`src/rtl/serial_pkg.sv`:
```
// Shared types and helpers for the serial_loader parallel-to-serial front end.
package serial_pkg;

    typedef enum logic {
        ST_IDLE  = 1'b0,
        ST_SHIFT = 1'b1
    } state_t;

    // Bit-counter width for a word of `width` bits; never narrower than one bit.
    function automatic int cnt_width(input int width);
        return (width > 2) ? $clog2(width) : 1;
    endfunction

endpackage

```
`src/rtl/serial_loader_if.sv`:
```
// Valid/ready word handshake into the serial_loader.
interface serial_loader_if #(
    parameter int WIDTH = 4
);
    logic [WIDTH-1:0] data_in;
    logic             data_valid;
    logic             data_ready;

    modport master (output data_in, output data_valid, input data_ready);
    modport slave  (input data_in, input data_valid, output data_ready);
endinterface

```
`src/rtl/serial_loader.sv`:
```
// Buffers one WIDTH-bit word and streams words gaplessly, one bit per clock,
// on ser_out/ser_en for a downstream serial-input shift stage.
module serial_loader
    import serial_pkg::*;
#(
    parameter int WIDTH     = 4,
    parameter bit MSB_FIRST = 1'b0
) (
    input  logic            clk,
    input  logic            rst,
    serial_loader_if.slave  bus,
    output logic            ser_out,
    output logic            ser_en,
    output logic            busy,
    output logic            done
);

    localparam int            CW   = cnt_width(WIDTH);
    localparam logic [CW-1:0] LAST = CW'(WIDTH - 1);

    state_t            state;
    logic [WIDTH-1:0]  hold;
    logic              hold_full;
    logic [WIDTH-1:0]  sreg;
    logic [CW-1:0]     cnt;
    logic              done_q;
    logic              accept;
    logic [WIDTH-1:0]  sreg_next;

    assign bus.data_ready = !hold_full && !rst;
    assign accept         = bus.data_valid && bus.data_ready;

    // Shift toward whichever end is currently driving ser_out.
    assign sreg_next = MSB_FIRST ? {sreg[WIDTH-2:0], 1'b0}
                                 : {1'b0, sreg[WIDTH-1:1]};

    always_ff @(posedge clk) begin
        if (rst) begin
            state     <= ST_IDLE;
            hold_full <= 1'b0;
            sreg      <= '0;
            cnt       <= '0;
            done_q    <= 1'b0;
        end else begin
            done_q <= 1'b0;

            // NOTE: hold carries data only and is qualified by hold_full, so it is not reset.
            if (accept) begin
                hold      <= bus.data_in;
                hold_full <= 1'b1;
            end

            // accept needs an empty hold and every transfer needs a full one,
            // so the set and clear of hold_full never collide.
            case (state)
                ST_IDLE: begin
                    if (hold_full) begin
                        sreg      <= hold;
                        cnt       <= '0;
                        hold_full <= 1'b0;
                        state     <= ST_SHIFT;
                    end
                end
                ST_SHIFT: begin
                    if (cnt == LAST) begin
                        done_q <= 1'b1;
                        if (hold_full) begin
                            sreg      <= hold;
                            cnt       <= '0;
                            hold_full <= 1'b0;
                        end else begin
                            state <= ST_IDLE;
                        end
                    end else begin
                        sreg <= sreg_next;
                        cnt  <= cnt + CW'(1);
                    end
                end
                default: state <= ST_IDLE;
            endcase
        end
    end

    assign ser_en  = (state == ST_SHIFT);
    assign ser_out = ser_en && (MSB_FIRST ? sreg[WIDTH-1] : sreg[0]);
    assign busy    = (state == ST_SHIFT) || hold_full;
    assign done    = done_q;

endmodule
```
`src/flat_wrapper.sv`:
```
// flat-port wrapper written by rule: the top's interface ports become plain ports
module serial_loader_flat import serial_pkg::*;
#(
    parameter int WIDTH     = 4,
    parameter bit MSB_FIRST = 1'b0
)
  (clk, rst, ser_out, ser_en, busy, done, bus_data_in, bus_data_valid, bus_data_ready);
  serial_loader_if #(.WIDTH(WIDTH)) bus_i ();
  input  logic clk;
  input  logic rst;
  output logic ser_out;
  output logic ser_en;
  output logic busy;
  output logic done;
  input wire logic [$bits(bus_i.data_in)-1:0] bus_data_in;
  input wire logic [$bits(bus_i.data_valid)-1:0] bus_data_valid;
  output wire logic [$bits(bus_i.data_ready)-1:0] bus_data_ready;
  assign bus_i.data_in = bus_data_in;
  assign bus_i.data_valid = bus_data_valid;
  assign bus_data_ready = bus_i.data_ready;
  serial_loader #(.WIDTH(WIDTH), .MSB_FIRST(MSB_FIRST)) u_core (.clk(clk), .rst(rst), .bus(bus_i), .ser_out(ser_out), .ser_en(ser_en), .busy(busy), .done(done));
endmodule
```
`config.mk`:
```
export PLATFORM = ihp-sg13g2
export DESIGN_NAME = serial_loader_flat
export DESIGN_NICKNAME = d
export VERILOG_FILES = /design/src/rtl/serial_pkg.sv /design/src/rtl/serial_loader_if.sv /design/src/rtl/serial_loader.sv /design/src/flat_wrapper.sv
export SDC_FILE = /design/constraint.sdc
export NUM_CORES = 1
export LEC_CHECK = 0
export BUFFER_PORTS_ARGS = -buffer_cell sg13g2_buf_2
export CAP_MARGIN = 20
export CORE_AREA = 20 20 83 86
export CTS_BUF_LIST = sg13g2_buf_4
export DETAILED_ROUTE_END_ITERATION = 6
export DIE_AREA = 0 0 103 106
export HOLD_SLACK_MARGIN = 0.15
export PLACE_DENSITY_LB_ADDON = 0.25
export SYNTH_ARGS = -nofsm -noshare
export SYNTH_HDL_FRONTEND = slang
export SYNTH_SLANG_ARGS = --single-unit
```
`constraint.sdc`:
```
create_clock -name clk -period 0.8 [get_ports clk]
set_input_delay 0.08 -clock clk [delete_from_list [all_inputs] [get_ports clk]]
set_output_delay 0.08 -clock clk [all_outputs]
set_load 0.1 [all_outputs]
```
`ihp-sg13g2_excerpts/config.mk`:
```
# Some lines of ihp-sg13g2/config.mk
# A value set with ?= is a default, which the design's own settings replace.
export DONT_USE_CELLS += \
sg13g2_lgcp_1 \
sg13g2_sighold \
sg13g2_slgcp_1 \
sg13g2_dfrbp_2
export CORE_MARGIN ?= 17.5
export PLACE_DENSITY ?= 0.65
export MIN_ROUTING_LAYER    ?= Metal2
export MAX_ROUTING_LAYER    ?= Metal5
```
`ihp-sg13g2_excerpts/tech.lef`:
```
# Some lines of ihp-sg13g2/lef/sg13g2_tech.lef
LAYER Metal1
  TYPE ROUTING ;
  DIRECTION HORIZONTAL ;
  PITCH 0.42 ;
  WIDTH 0.16 ;
END Metal1
LAYER Metal2
  TYPE ROUTING ;
  DIRECTION VERTICAL ;
  PITCH 0.48 ;
  WIDTH 0.20 ;
END Metal2
LAYER Metal3
  TYPE ROUTING ;
  DIRECTION HORIZONTAL ;
  PITCH 0.42 ;
  WIDTH 0.20 ;
END Metal3
LAYER Metal4
  TYPE ROUTING ;
  DIRECTION VERTICAL ;
  PITCH 0.48 ;
  WIDTH 0.20 ;
END Metal4
LAYER Metal5
  TYPE ROUTING ;
  DIRECTION HORIZONTAL ;
  PITCH 0.42 ;
  WIDTH 0.20 ;
END Metal5
# Some lines of ihp-sg13g2/lef/sg13g2_stdcell.lef
SITE CoreSite
  CLASS CORE ;
  SIZE 0.48 BY 3.78 ;
END CoreSite
```
`ihp-sg13g2_excerpts/setRC.tcl`:
```
# Some lines of ihp-sg13g2/setRC.tcl
# Resistance in kohm and capacitance in pF, per um of wire. Final timing uses extracted values instead.
set_layer_rc -layer Metal2 -resistance 2.53519E-03 -capacitance 1.69121E-04
set_layer_rc -layer Metal3 -resistance 1.54329E-03 -capacitance 1.82832E-04
set_layer_rc -layer Metal4 -resistance 6.31424E-04 -capacitance 1.66454E-04
set_layer_rc -layer Metal5 -resistance 6.84051E-04 -capacitance 8.57431E-05
set_wire_rc -signal -resistance 2.07259E-03 -capacitance 1.73072E-04
set_wire_rc -clock -resistance 2.48603E-03 -capacitance 1.44812E-04
```
`ihp-sg13g2_excerpts/cells.lib`:
```
/* An excerpt, not the whole library; the values are those that the flow read. Cells: for some kinds
   of gate, the type with the most total area after synthesis of the first run. It also covers part
   of the worst setup path after synthesis of the first run. Some of that path's arcs have their
   delay table, with only the index points near the path's slews and loads. Everything else is left
   out. */
/* ihp-sg13g2/lib/sg13g2_stdcell_typ_1p20V_25C.lib */
library (sg13g2_stdcell_typ_1p20V_25C) {
  delay_model : table_lookup;
  capacitive_load_unit (1,pf);
  leakage_power_unit : "1pW";
  time_unit : "1ns";
  voltage_unit : "1V";
  nom_temperature : 25;
  nom_voltage : 1.2;
  operating_conditions (sg13g2_stdcell_typ_1p20V_25C) {
    process : 1;
    temperature : 25;
    voltage : 1.2;
  }
  lu_table_template (TIMING_DELAY_7x7ds1) {
    variable_1 : input_net_transition;
    variable_2 : total_output_net_capacitance;
  }
  cell (sg13g2_and2_1) {
    area : 9.072;
    pin (X) {
      direction : "output";
      function : "(A*B)";
      timing () {
        related_pin : "A";
        timing_sense : positive_unate;
        timing_type : combinational;
        cell_rise (TIMING_DELAY_7x7ds1) {
          index_1 ("0.0186, 0.0966, 0.174");
          index_2 ("0.039, 0.0648, 0.108");
          values ( \
            "0.178785, 0.250414, 0.370133", \
            "0.211872, 0.283658, 0.403311", \
            "0.234048, 0.305842, 0.425474" \
          );
        }
      }
    }
    pin (A) {
      direction : "input";
      capacitance : 0.00254256;
      rise_capacitance : 0.00254437;
      fall_capacitance : 0.00254074;
    }
    pin (B) {
      direction : "input";
      capacitance : 0.00253612;
      rise_capacitance : 0.0025895;
      fall_capacitance : 0.00248274;
    }
  }
  cell (sg13g2_buf_8) {
    area : 23.5872;
    pin (X) {
      direction : "output";
      function : "A";
      timing () {
        related_pin : "A";
        timing_sense : positive_unate;
        timing_type : combinational;
        cell_rise (TIMING_DELAY_7x7ds1) {
          index_1 ("0.3294, 0.6408");
          index_2 ("0.001, 0.1872, 0.312");
          values ( \
            "0.153844, 0.234287, 0.277558", \
            "0.202884, 0.292883, 0.335451" \
          );
        }
      }
    }
    pin (A) {
      direction : "input";
      capacitance : 0.00856578;
      rise_capacitance : 0.00870885;
      fall_capacitance : 0.00842272;
    }
  }
  cell (sg13g2_dfrbpq_1) {
    area : 48.9888;
    cell_leakage_power : 510.516;
    pin (Q) {
      direction : "output";
      function : "IQ";
      timing () {
        related_pin : "CLK";
        timing_sense : non_unate;
        timing_type : rising_edge;
        cell_rise (TIMING_DELAY_7x7ds1) {
          index_1 ("0.0186, 0.0966");
          index_2 ("0.108, 0.18, 0.3");
          values ( \
            "0.456284, 0.655461, 0.98727", \
            "0.494267, 0.693571, 1.02603" \
          );
        }
      }
    }
    pin (CLK) {
      direction : "input";
      capacitance : 0.00276968;
      rise_capacitance : 0.00296935;
      fall_capacitance : 0.00253673;
    }
    pin (D) {
      direction : "input";
      capacitance : 0.00141962;
      rise_capacitance : 0.00140953;
      fall_capacitance : 0.00142972;
    }
    pin (RESET_B) {
      direction : "input";
      capacitance : 0.00508666;
      rise_capacitance : 0.00509659;
      fall_capacitance : 0.00507838;
    }
    ff (IQ,IQN) {
      clear : "RESET_B'";
      clocked_on : "CLK";
      next_state : "D";
    }
  }
  cell (sg13g2_mux2_1) {
    area : 18.144;
    cell_leakage_power : 246.339;
    pin (X) {
      direction : "output";
      function : "(!S*A0)+(S*A1)";
    }
    pin (A0) {
      direction : "input";
      capacitance : 0.00278055;
      rise_capacitance : 0.00282301;
      fall_capacitance : 0.00273808;
    }
    pin (A1) {
      direction : "input";
      capacitance : 0.00288461;
      rise_capacitance : 0.0029269;
      fall_capacitance : 0.00284232;
    }
    pin (S) {
      direction : "input";
      capacitance : 0.00505031;
      rise_capacitance : 0.00509659;
      fall_capacitance : 0.00500403;
    }
  }
  cell (sg13g2_nand2b_1) {
    area : 9.072;
    cell_leakage_power : 128.618;
    pin (Y) {
      direction : "output";
      function : "!(!A_N*B)";
    }
    pin (A_N) {
      direction : "input";
      capacitance : 0.00224218;
      rise_capacitance : 0.0022721;
      fall_capacitance : 0.00221226;
    }
    pin (B) {
      direction : "input";
      capacitance : 0.00302537;
      rise_capacitance : 0.00314371;
      fall_capacitance : 0.00290704;
    }
  }
}
```
# Yosys cells after proc, flatten, opt, wreduce, memory -nomap -nowiden
# Cells that the tools add are included.
[classes]
mul = 0
n_bitwise = 2
n_reduce_logical = 8
div = 0
add_sub_neg = 1
n_eq_ne = 1
mux = 14
order_cmp = 0
shifts = 0
[op_table]
columns = ["operator", "count"]
rows = [
  ["$mux 4", 2],
  ["$pmux 4 s2", 1],
  ["$mux 1", 6],
  ["$mux 2", 2],
  ["$pmux 1 s2", 2],
  ["$pmux 2 s2", 1],
  ["$logic_and 1x1->1", 3],
  ["$add 2x1->2 const B", 1],
  ["$eq 2x2->1 const B", 1],
  ["$logic_not 1->1", 2],
  ["$not 1->1", 2],
  ["$reduce_and 2->1", 1],
  ["$reduce_or 2->1", 1],
  ["$logic_or 1x1->1", 1],
]
[word_totals]
latch_bits = 0
mem_count = 0
reg_bits = 13
ram_bits = 0
in_bits = 7
out_inout_bits = 5
mem_bits_ro = 0

# Depth between registers and ports, before layout
# Gate-level depths: netlist of the first run.
[logic_depth]
ltp_word = 7
mapped_depth = 4

# Worst setup path after synthesis of the first run
# No wires, ideal clock.
[synth_timing]
path_kind = "register to output"
start = "register u_core.state, in the netlist u_core.ser_en"
end = "output port ser_out"
path_buffers = 1
arrival_time_ps = 992
slack_ps = -272
stages_incl_launch_ff = 3
cell_sequence = "dfrbpq_1 buf_8 and2_1"
[synth_via]
elab_chain_cells = 1
[synth_rtl]
columns = ["item", "line_no", "rtl"]
rows = [
  ["start, declared", "serial_loader.sv:21", "state_t state;"],
  ["start signal, assigned", "serial_loader.sv:39", "state <= ST_IDLE;"],
  ["start signal, assigned", "serial_loader.sv:61", "state <= ST_SHIFT;"],
  ["start signal, assigned", "serial_loader.sv:72", "state <= ST_IDLE;"],
  ["$logic_and 1x1->1", "serial_loader.sv:85", "assign ser_out = ser_en && (MSB_FIRST ? sreg[WIDTH-1] : sreg[0]);"],
  ["end, declared", "flat_wrapper.sv:11", "output logic ser_out;"],
]
# Every way passes these cells.

# Worst setup path after layout of the first run
[layout_timing]
start = "register u_core.hold_full"
end = "output port bus_data_ready"
[layout_via]
elab_chain_cells = 2
[layout_rtl]
columns = ["item", "line_no", "rtl"]
rows = [
  ["start, declared", "serial_loader.sv:23", "logic hold_full;"],
  ["start signal, assigned", "serial_loader.sv:40", "hold_full <= 1'b0;"],
  ["start signal, assigned", "serial_loader.sv:50", "hold_full <= 1'b1;"],
  ["start signal, assigned", "serial_loader.sv:60", "hold_full <= 1'b0;"],
  ["$logic_not 1->1", "serial_loader.sv:30", "assign bus.data_ready = !hold_full && !rst;"],
  ["$logic_and 1x1->1", "serial_loader.sv:30", ""],
  ["end, declared", "flat_wrapper.sv:17", "output wire logic [$bits(bus_i.data_ready)-1:0] bus_data_ready;"],
]
# Every way passes these cells.

# Use of the excerpt's cells after synthesis of the first run
[synth_cells_by_type]
columns = ["lib_cell", "count", "total_area_um2"]
rows = [
  ["dfrbpq_1", 13, 636.9],
  ["mux2_1", 4, 72.6],
  ["nand2b_1", 7, 63.5],
  ["buf_8", 1, 23.6],
  ["and2_1", 1, 9.1],
  ["types not in the excerpt (14)", 28, 277.6],
  ["all cells", 54, 1083.2],
]

# Cell delays on the worst setup path before layout of the first run
# No wires, ideal clock.
[synth_launch]
path_kind = "register to output"
launch_clk_at_ns = 0.0000
[synth_path_arcs]
columns = ["lib_cell", "arc", "edges", "input_transition_ns", "fanout", "load_pF", "arc_delay_ns"]
rows = [
  ["dfrbpq_1", "CLK to Q", "rise to rise", 0.0000, 2, 0.1087, 0.4492],
  ["buf_8", "A to X", "rise to rise", 0.4451, 10, 0.0271, 0.1838],
  ["and2_1", "A to X", "rise to rise", 0.0454, 1, 0.1000, 0.3594],
]
[synth_path_end]
arrival_time_ns = 0.9924
t_required_ns = 0.7200
slack_ns = -0.2724

==> results of run 1 <==
state kept, by name (all words and copies together) (netlist names):
signal	count
u_core.hold_full	1
u_core.sreg	4
u_core.done	1
u_core.hold	4
u_core.cnt	2
u_core.ser_en	1
layer usage:
metal,GRT usage,vias to the layer above,part of all wire
Metal4,0,0,0.0035
Metal1,-,261,-
Metal5,0,-,0
Metal3,0.03456,2,0.39
Metal2,0.07632,182,0.61
kinds of logic after synthesis:
group           after synthesis
compound gates               11
xor+xnor                      1
buf+inv                       3
flops                        13
mux                           4
other cells                   1
simple gates                 21
stage by stage:
stage	util	hold slack [ns]	power, mW
after floorplan	-	0.1327	1.150
after global placement	0.3495	0.2462	1.205
after detailed placement	0.3495	0.2433	1.205
after CTS	0.3923	0.1564	1.518
after global routing	0.4019	0.1604	1.574
final	0.4019	0.1598	1.517
how the worst max path moves through the flow:
stage / endpoint / cells after the start
3_3_place_gp: u_core.sreg[2] / 3
5_1_grt: bus_data_ready / 3
3_5_place_dp: u_core.sreg[2] / 3
2_1_floorplan: u_core.hold[3] / 3
4_1_cts: bus_data_ready / 3
6_report: bus_data_ready / 3
what timing repair did:
action,CTS,global route
hold buffers,6,0
gates resized for setup,4,5
setup endpoints to repair,3,4
pin swaps,0,1
hold endpoints to repair,7,0
final cells by class:
cell class / count / area, sq um / share of cell area
clock buffers: 3 / 43.55 / 0.02871
multi-input cells: 37 / 401.0 / 0.2644
repair buffers: 23 / 323.0 / 0.2129
flip-flops and latches: 13 / 644.1 / 0.4246
inverters: 1 / 5.443 / 0.003589
tie cells: 13 / 94.35 / 0.06220
clock inverters: 1 / 5.443 / 0.003589
critical path, stage by stage (launching register included):
cell      delay (ns)
dfrbpq_2        0.22
nor2_2          0.10
buf_8           0.10
buf_16          0.08
cell usage in the layout, fill, tap and decap left out, drive strengths merged:
master,synthesis,routed
tiehi,1,13
a221oi,4,4
or2,1,1
xnor2,1,1
nand3,1,1
inv,1,2
nand2,6,6
mux2,4,4
nand2b,7,7
and2,1,1
dlygate4sd3,0,6
o21ai,5,5
buf,2,20
dfrbpq,13,13
a21oi,2,2
nor2b,3,3
nor2,2,2
power by group:
group	total (mW)	switching [mW]	internal [mW]
registers	0.995	0.0297	0.965
logic	0.237	0.113	0.125
clock network	0.285	0.143	0.142
==> flow_summary.toml, run 1 <==
[yosys]
avgSynthCellArea_sq_um = 20.06
synth.top_cell.area_share = 0.5879
syn_inst = 54
synth_common_cells = "dfrbpq_1, nand2b_1, o21ai_1"
synth_area_sq_um = 1083
yosysMostFrequentCell = "dfrbpq_1"
synth_mux_area_frac = 0.06700
yosys_register_bits = 13
synth_xor_area_frac = 0.01340
synth_comb_area_leader = "simple AND/OR/NAND/NOR gates"
yosysWarnings = 1
yosys.area.top_type = "dfrbpq_1"
synth_compound_area_frac = 0.1122
synth-simple-area-share = 0.1725
synth_area_leaders = "dfrbpq_1, mux2_1, nand2b_1, a221oi_1, o21ai_1"
ys_seq_area_frac = 0.5879
synthFlopType = "dfrbpq_1"
ys_types = 19

[sta]
timing.fmax_mhz = 1307
drv_fanout = 0
hold_violations = 0
worstMarginPinSlew_ns = 0.2151
worst_slack_ns = 0.03490
setup_violations = 0
tns_ns = 0
slew_viol_final = 0
rsz0062_at_grt = "yes"
finClkSkew_ns = 0.004229
max-slew-margin-rel = 0.9142
fin_crit_sh = 0.9564
layout_min_cycle_time_ns = 0.7651

[min_path]
min_path_cells = 3
worst_hold_path.endpoint = "u_core.ser_en"
min_path_type = "input pin to flip-flop"
hold_path.startpoint = "rst"

[detailed_routing]
route.metal4.wl_um = 6
routed_wl_um = 1698
wire_per_inst_um = 18.66
metal2Wirelength_um = 1034
drt.antenna.violating_nets = 0
drt_pass1_iterations = 4
drc = 0
dr_wl_metal3_um = 657
dr_total_vias = 445
via_per_inst = 4.890
drtIter0Drc = 22

[clock_network]
cts_setup_buffers = 0
clk_pin_slew_ns = 0.05
ctsRootBufferMaster = "buf_4"
cts_buffer_depth = 2
cts_tree = "done"
cts_num_sinks = 13
cts_made_buffers = 3
clk_latency_ns = 0.18
htreeDepth = 1

[global_routing]
grtUsageTotal = 0.02611
grt_pass1_vias = 492
grt_max_degree = 8
grt_remaining_overflow = 0
grt_pass1_wl_um = 2973
antenna_found_initial = 0

[cells_and_area]
fin_cells = 91
fill_cells = 238
drive_gt1_frac = 0.2637
diodes = 0
area_delta_synth_final_pct = 40.03
finalNetCount = 99
design_area_sq_um = 1517

[power_and_ir_drop]
p_leak_nw = 149.7
p_per_area_nw_per_um2 = 1000
irDropWorstVdd_uv = 5087

[worst_setup_path]
reg2regPathDepth = 3
cp.arrival_ns = 0.69
reg2reg_to = "u_core.hold[1]"
worstSetupStartpointType = "flip-flop"
critPathKind = "flip-flop to output pin"
crit_path_end_kind = "output pin"
crit_fanout = 7
r2r-start = "u_core.hold_full"
cp.required_ns = 0.72
ff2ff_setup_slack_ns = 0.05
crit_path_start = "u_core.hold_full"

[die]
die_w_um = 103
ios = 12
n_tap_cell = 0
design.die.area_sq_um = 10920
core_sq_um = 3774
initial_core_util = 0.2870
die_h_um = 106
core.rowCount = 16

[place]
pre_cts_slack_ns = 0.04101
placedCellCount = 81
numPortBuffers = 11
globalplace.congestion = 0.4693
hpwl_um = 1358
place_area_sq_um = 1319

[job]
cap_violations = 0

[status]
status = "completed"
Power figures use the tool's default switching activity.
==> run 2: changes to the inputs <==
--- a/config.mk
+++ b/config.mk
@@ -13,6 +13,7 @@
 export DIE_AREA = 0 0 103 106
 export HOLD_SLACK_MARGIN = 0.15
 export PLACE_DENSITY_LB_ADDON = 0.25
+export REMOVE_ABC_BUFFERS = 1
 export SYNTH_ARGS = -nofsm -noshare
 export SYNTH_HDL_FRONTEND = slang
 export SYNTH_SLANG_ARGS = --single-unit
==> flow_summary.toml, run 2 (same netlist as run 1, synthesis figures left out) <==
[status]
status = "completed"

[clock_network]
cts_num_sinks = 13
cts_made_buffers = 3
cts_buffer_depth = 2
clk_pin_slew_ns = 0.05
ctsRootBufferMaster = "buf_4"
htreeDepth = 1
cts_tree = "done"
clk_latency_ns = 0.18
cts_setup_buffers = 0

[global_routing]
grt_pass1_wl_um = 2973
grt_pass1_vias = 515
antenna_found_initial = 0
grt_max_degree = 9
grtUsageTotal = 0.02514
grt_remaining_overflow = 0

[place]
hpwl_um = 1334
globalplace.congestion = 0.4732
pre_cts_slack_ns = 0.04678
placedCellCount = 81
numPortBuffers = 11

[sta]
fin_crit_sh = 0.9284
slew_viol_final = 0
hold_violations = 0
worst_slack_ns = 0.05727
timing.fmax_mhz = 1346
layout_min_cycle_time_ns = 0.7427
drv_fanout = 0
max-slew-margin-rel = 0.9144
worstMarginPinSlew_ns = 0.2147
tns_ns = 0
setup_violations = 0
finClkSkew_ns = 0.003917
rsz0062_at_grt = "no"

[detailed_routing]
routed_wl_um = 1738
route.metal4.wl_um = 9
drt.antenna.violating_nets = 0
dr_total_vias = 465
drt_pass1_iterations = 4
dr_wl_metal3_um = 757
via_per_inst = 5.054
drtIter0Drc = 40
metal2Wirelength_um = 970
wire_per_inst_um = 18.89
drc = 0

[power_and_ir_drop]
finalPower_mw = 1.515
irDropWorstVdd_uv = 6941
p_int_mw = 1.231
pwr-share-seq = 0.656
p_per_area_nw_per_um2 = 990.3
pwr-share-clk = 0.187
p_leak_nw = 150.7
power_frac_comb = 0.156
sw_frac_of_total = 0.1870
netSwitchingPower_uw = 283.3

[worst_setup_path]
cp_cell_sequence = "and2_1 -> buf_4"
worstSetupStartpointType = "flip-flop"
cp_top_family = "flip-flops"
critPathBufInv = 1
critPathKind = "flip-flop to output pin"
cp.required_ns = 0.72
r2r-start = "u_core.hold_full"
crit_path_start = "u_core.ser_en"
crit_path_end_kind = "output pin"
worst_path_max_delay_cell = "dfrbpq_2"
cpPeakStageDelay_ns = 0.23
cp.arrival_ns = 0.66
crit_fanout = 8

[cells_and_area]
fill_cells = 233
final_cell_mix = "tiehi, dfrbpq_1, buf_2, nand2b_1, dlygate4sd3_1"
largestRegisters = "u_core.hold: 4 flops, u_core.sreg: 4 flops, u_core.cnt: 2 flops"
fin_cells = 92
diodes = 0
area_delta_synth_final_pct = 41.21
drive_gt1_frac = 0.2609
regArea_sq_um = 644.1
finalNetCount = 100
multi_input_area_sq_um = 399.2
final_common_cell = "tiehi"

[die]
initial_core_util = 0.2870
core.rowCount = 16
ios = 12
die_w_um = 103
design.die.area_sq_um = 10920
core_sq_um = 3774
die_h_um = 106
n_tap_cell = 0

[min_path]
min_path_type = "input pin to flip-flop"
hold_path.startpoint = "rst"

[job]
cap_violations = 0
## run 2: cell types whose count changed in the layout (fill, tap and decap cells not counted)
| cell | previous run | this run |
|---|---|---|
| or2_1 | 0 | 1 |
| or2_2 | 1 | 0 |
| dlygate4sd3_1 | 6 | 7 |
| buf_4 | 3 | 5 |
| buf_8 | 3 | 2 |
| buf_1 | 5 | 4 |
## run 2: repair_timing
action | 4_1_cts | 5_1_grt
setup endpoints to repair | 4 | 4
gates cloned | 0 | 0
hold buffers | 7 | 0
resized for setup | 6 | 5
pin swaps | 0 | 2
hold endpoints to repair | 8 | 0
## run 2: area by class of cell
cell class / count / area share
timing repair buffer: 24 / 0.2206
inverter: 1 / 0.003559
tie: 13 / 0.06168
multi-input combinational: 37 / 0.2610
sequential: 13 / 0.4211
clock buffer: 3 / 0.02847
clock inverter: 1 / 0.003559
## run 2: final timing paths
check                   end  cells past startpoint  slack (ns)
min reg2reg  u_core.sreg[3]                      2        0.32
max                 ser_out                      2        0.06
min           u_core.cnt[0]                      3        0.16
max reg2reg  u_core.hold[1]                      3        0.07
## run 2: worst min-delay path: cells and delay by family
kind                   cells  cell delay (ns)
AO/OA/AOI/OAI              1             0.04
buffers and inverters      2             0.18
## run 2: power by group through the flow
stage,Clock [mW],Combinational [mW],Sequential [mW]
after floorplan,0,0.125,1.01
after global placement,0,0.199,1.00
after detailed placement,0,0.199,1.00
after CTS,0.292,0.227,0.994
after global routing,0.322,0.255,1.00
final,0.284,0.237,0.994
## run 2: per-stage QoR
| stage | hold slack [ns] | instance area, sq um | utilization |
|---|---|---|---|
| after floorplan | 0.1327 | 1132 | - |
| after global placement | 0.2525 | 1314 | 0.3481 |
| after detailed placement | 0.2547 | 1314 | 0.3481 |
| after CTS | 0.1607 | 1499 | 0.3971 |
| after global routing | 0.1684 | 1530 | 0.4053 |
| final | 0.1562 | 1530 | 0.4053 |
## run 2: layer usage
layer   global-route usage  up-vias  part of all wire
Metal1                   -      261                 -
Metal2             0.06805      202              0.56
Metal5                   0        -                 0
Metal4                   0        0            0.0052
Metal3             0.03720        2              0.44
==> run 3: changes to the inputs <==
--- a/config.mk
+++ b/config.mk
@@ -9,6 +9,7 @@
 export CAP_MARGIN = 20
 export CORE_AREA = 20 20 83 86
 export CTS_BUF_LIST = sg13g2_buf_4
+export CTS_CLUSTER_SIZE = 8
 export DETAILED_ROUTE_END_ITERATION = 6
 export DIE_AREA = 0 0 103 106
 export HOLD_SLACK_MARGIN = 0.15
==> constraint.sdc (replaced) <==
create_clock -name clk -period 0.9 [get_ports clk]
set_input_delay 0.09 -clock clk [delete_from_list [all_inputs] [get_ports clk]]
set_output_delay 0.09 -clock clk [all_outputs]
set_load 0.1 [all_outputs]
==> flow_summary.toml, run 3 (same netlist as run 1, synthesis figures left out) <==
[status]
status = "completed"

[power_and_ir_drop]
p_per_area_nw_per_um2 = 936.6
p_int_mw = 1.064
pwr-share-clk = 0.186
p_leak_nw = 154.6
irDropWorstVdd_uv = 2739
netSwitchingPower_uw = 236.2
power_frac_comb = 0.136
sw_frac_of_total = 0.1816
pwr-share-seq = 0.677

[detailed_routing]
routed_wl_um = 1630
metal2Wirelength_um = 934
drc = 0
dr_total_vias = 434
drt_pass1_iterations = 2
drtIter0Drc = 26
wire_per_inst_um = 18.95
highest_layer = "Metal4"
dr_wl_metal3_um = 694
via_per_inst = 5.047
drt.antenna.violating_nets = 0
route.metal4.wl_um = 2

[sta]
slew_viol_final = 0
rsz0062_at_grt = "no"
drv_fanout = 0
finClkSkew_ns = 0.001204
worstMarginPinSlew_ns = 0.2174
hold_violations = 0
tns_ns = 0
setup_violations = 0
hold_slack_ns = 0.1427
fin_crit_sh = 0.9337
max-slew-margin-rel = 0.9133
timing.fmax_mhz = 1190
layout_min_cycle_time_ns = 0.8404

[clock_network]
cts_buffer_depth = 2
ctsRootBufferMaster = "buf_4"
cts_made_buffers = 3
cts_num_sinks = 13
clk_pin_slew_ns = 0.05
htreeDepth = 1
cts_setup_buffers = 0
cts_tree = "done"
clk_latency_ns = 0.17

[worst_setup_path]
crit_path_end_kind = "output pin"
cp.arrival_ns = 0.75
crit_fanout = 7
critPathKind = "flip-flop to output pin"
worstSetupStartpointType = "flip-flop"
cp.required_ns = 0.81

[cells_and_area]
finalNetCount = 94
design_area_sq_um = 1388
drive_gt1_frac = 0.1977
fin_cells = 86
largestRegisters = "u_core.hold: 4 flops, u_core.sreg: 4 flops, u_core.cnt: 2 flops"
final_cell_mix = "dfrbpq_1, tiehi, buf_2, nand2b_1, o21ai_1"
diodes = 0
area_delta_synth_final_pct = 28.14

[global_routing]
grt_pass1_wl_um = 2570
grt_max_degree = 9
grt_pass1_vias = 419
antenna_found_initial = 0
grt_remaining_overflow = 0
grtUsageTotal = 0.02167

[place]
globalplace.congestion = 0.4741
placedCellCount = 78
place_area_sq_um = 1254
numPortBuffers = 11
hpwl_um = 1301

[die]
ios = 12
die_h_um = 106
die_w_um = 103
n_tap_cell = 0
design.die.area_sq_um = 10920
initial_core_util = 0.2870
core_sq_um = 3774
core.rowCount = 16

[min_path]
min_path_type = "input pin to flip-flop"

[job]
cap_violations = 0
[run 3: cell count changes in the layout (fill, tap and decap cells not counted), sizes merged]
| cell | previous run | this run |
|---|---|---|
| buf | 20 | 17 |
| dlygate4sd3 | 7 | 4 |
[run 3: power groups by stage]
stage | Clock, mW | Sequential, mW | Combinational, mW
after floorplan | 0 | 0.898 | 0.111
after global routing | 0.275 | 0.885 | 0.190
after detailed placement | 0 | 0.893 | 0.161
final | 0.242 | 0.880 | 0.177
after CTS | 0.254 | 0.882 | 0.174
after global placement | 0 | 0.893 | 0.161
[run 3: critical path, stage by stage (launching register included)]
cell and delay [ns]:
dfrbpq_1 0.26, or2_1 0.11, buf_2 0.21
[run 3: final cells by class]
class | count | area (sq um)
Clock buffer | 3 | 43.55
Sequential cell | 13 | 636.9
Inverter | 1 | 5.443
Clock inverter | 1 | 5.443
Fill cell | 251 | 2386
Tie cell | 13 | 94.35
Multi-Input combinational cell | 37 | 395.5
Timing Repair Buffer | 18 | 206.8
[run 3: worst paths after layout]
path                         start             end  slack, ns  cells past startpoint
hold reg to reg     u_core.hold[0]  u_core.hold[0]       0.32                      1
setup reg to reg  u_core.hold_full  u_core.sreg[2]       0.12                      3
setup / recovery  u_core.hold_full            busy       0.06                      2
hold / removal                 rst   u_core.cnt[1]       0.14                      4
[run 3: per-layer routing]
layer   up-vias  global-route usage
Metal3        2             0.02930
Metal5        -                   0
Metal4        0                   0
Metal2      182             0.06253
Metal1      250                   -
[run 3: through the flow]
stage | worst slack [ns] | power, mW | util
final | 0.05964 | 1.300 | 0.3678
after global routing | 0.01264 | 1.350 | 0.3678
after CTS | 0.03303 | 1.310 | 0.3639
after detailed placement | 0.1270 | 1.053 | 0.3322
after global placement | 0.1323 | 1.054 | 0.3322
after floorplan | -0.1863 | 1.009 | -
[run 3: what timing repair did]
item | in CTS | in global routing
hold buffers | 4 | 0
cloned | 0 | 0
endpoints found under the hold margin | 5 | 0
gates resized for setup | 1 | 2
endpoints found under the setup margin | 1 | 2
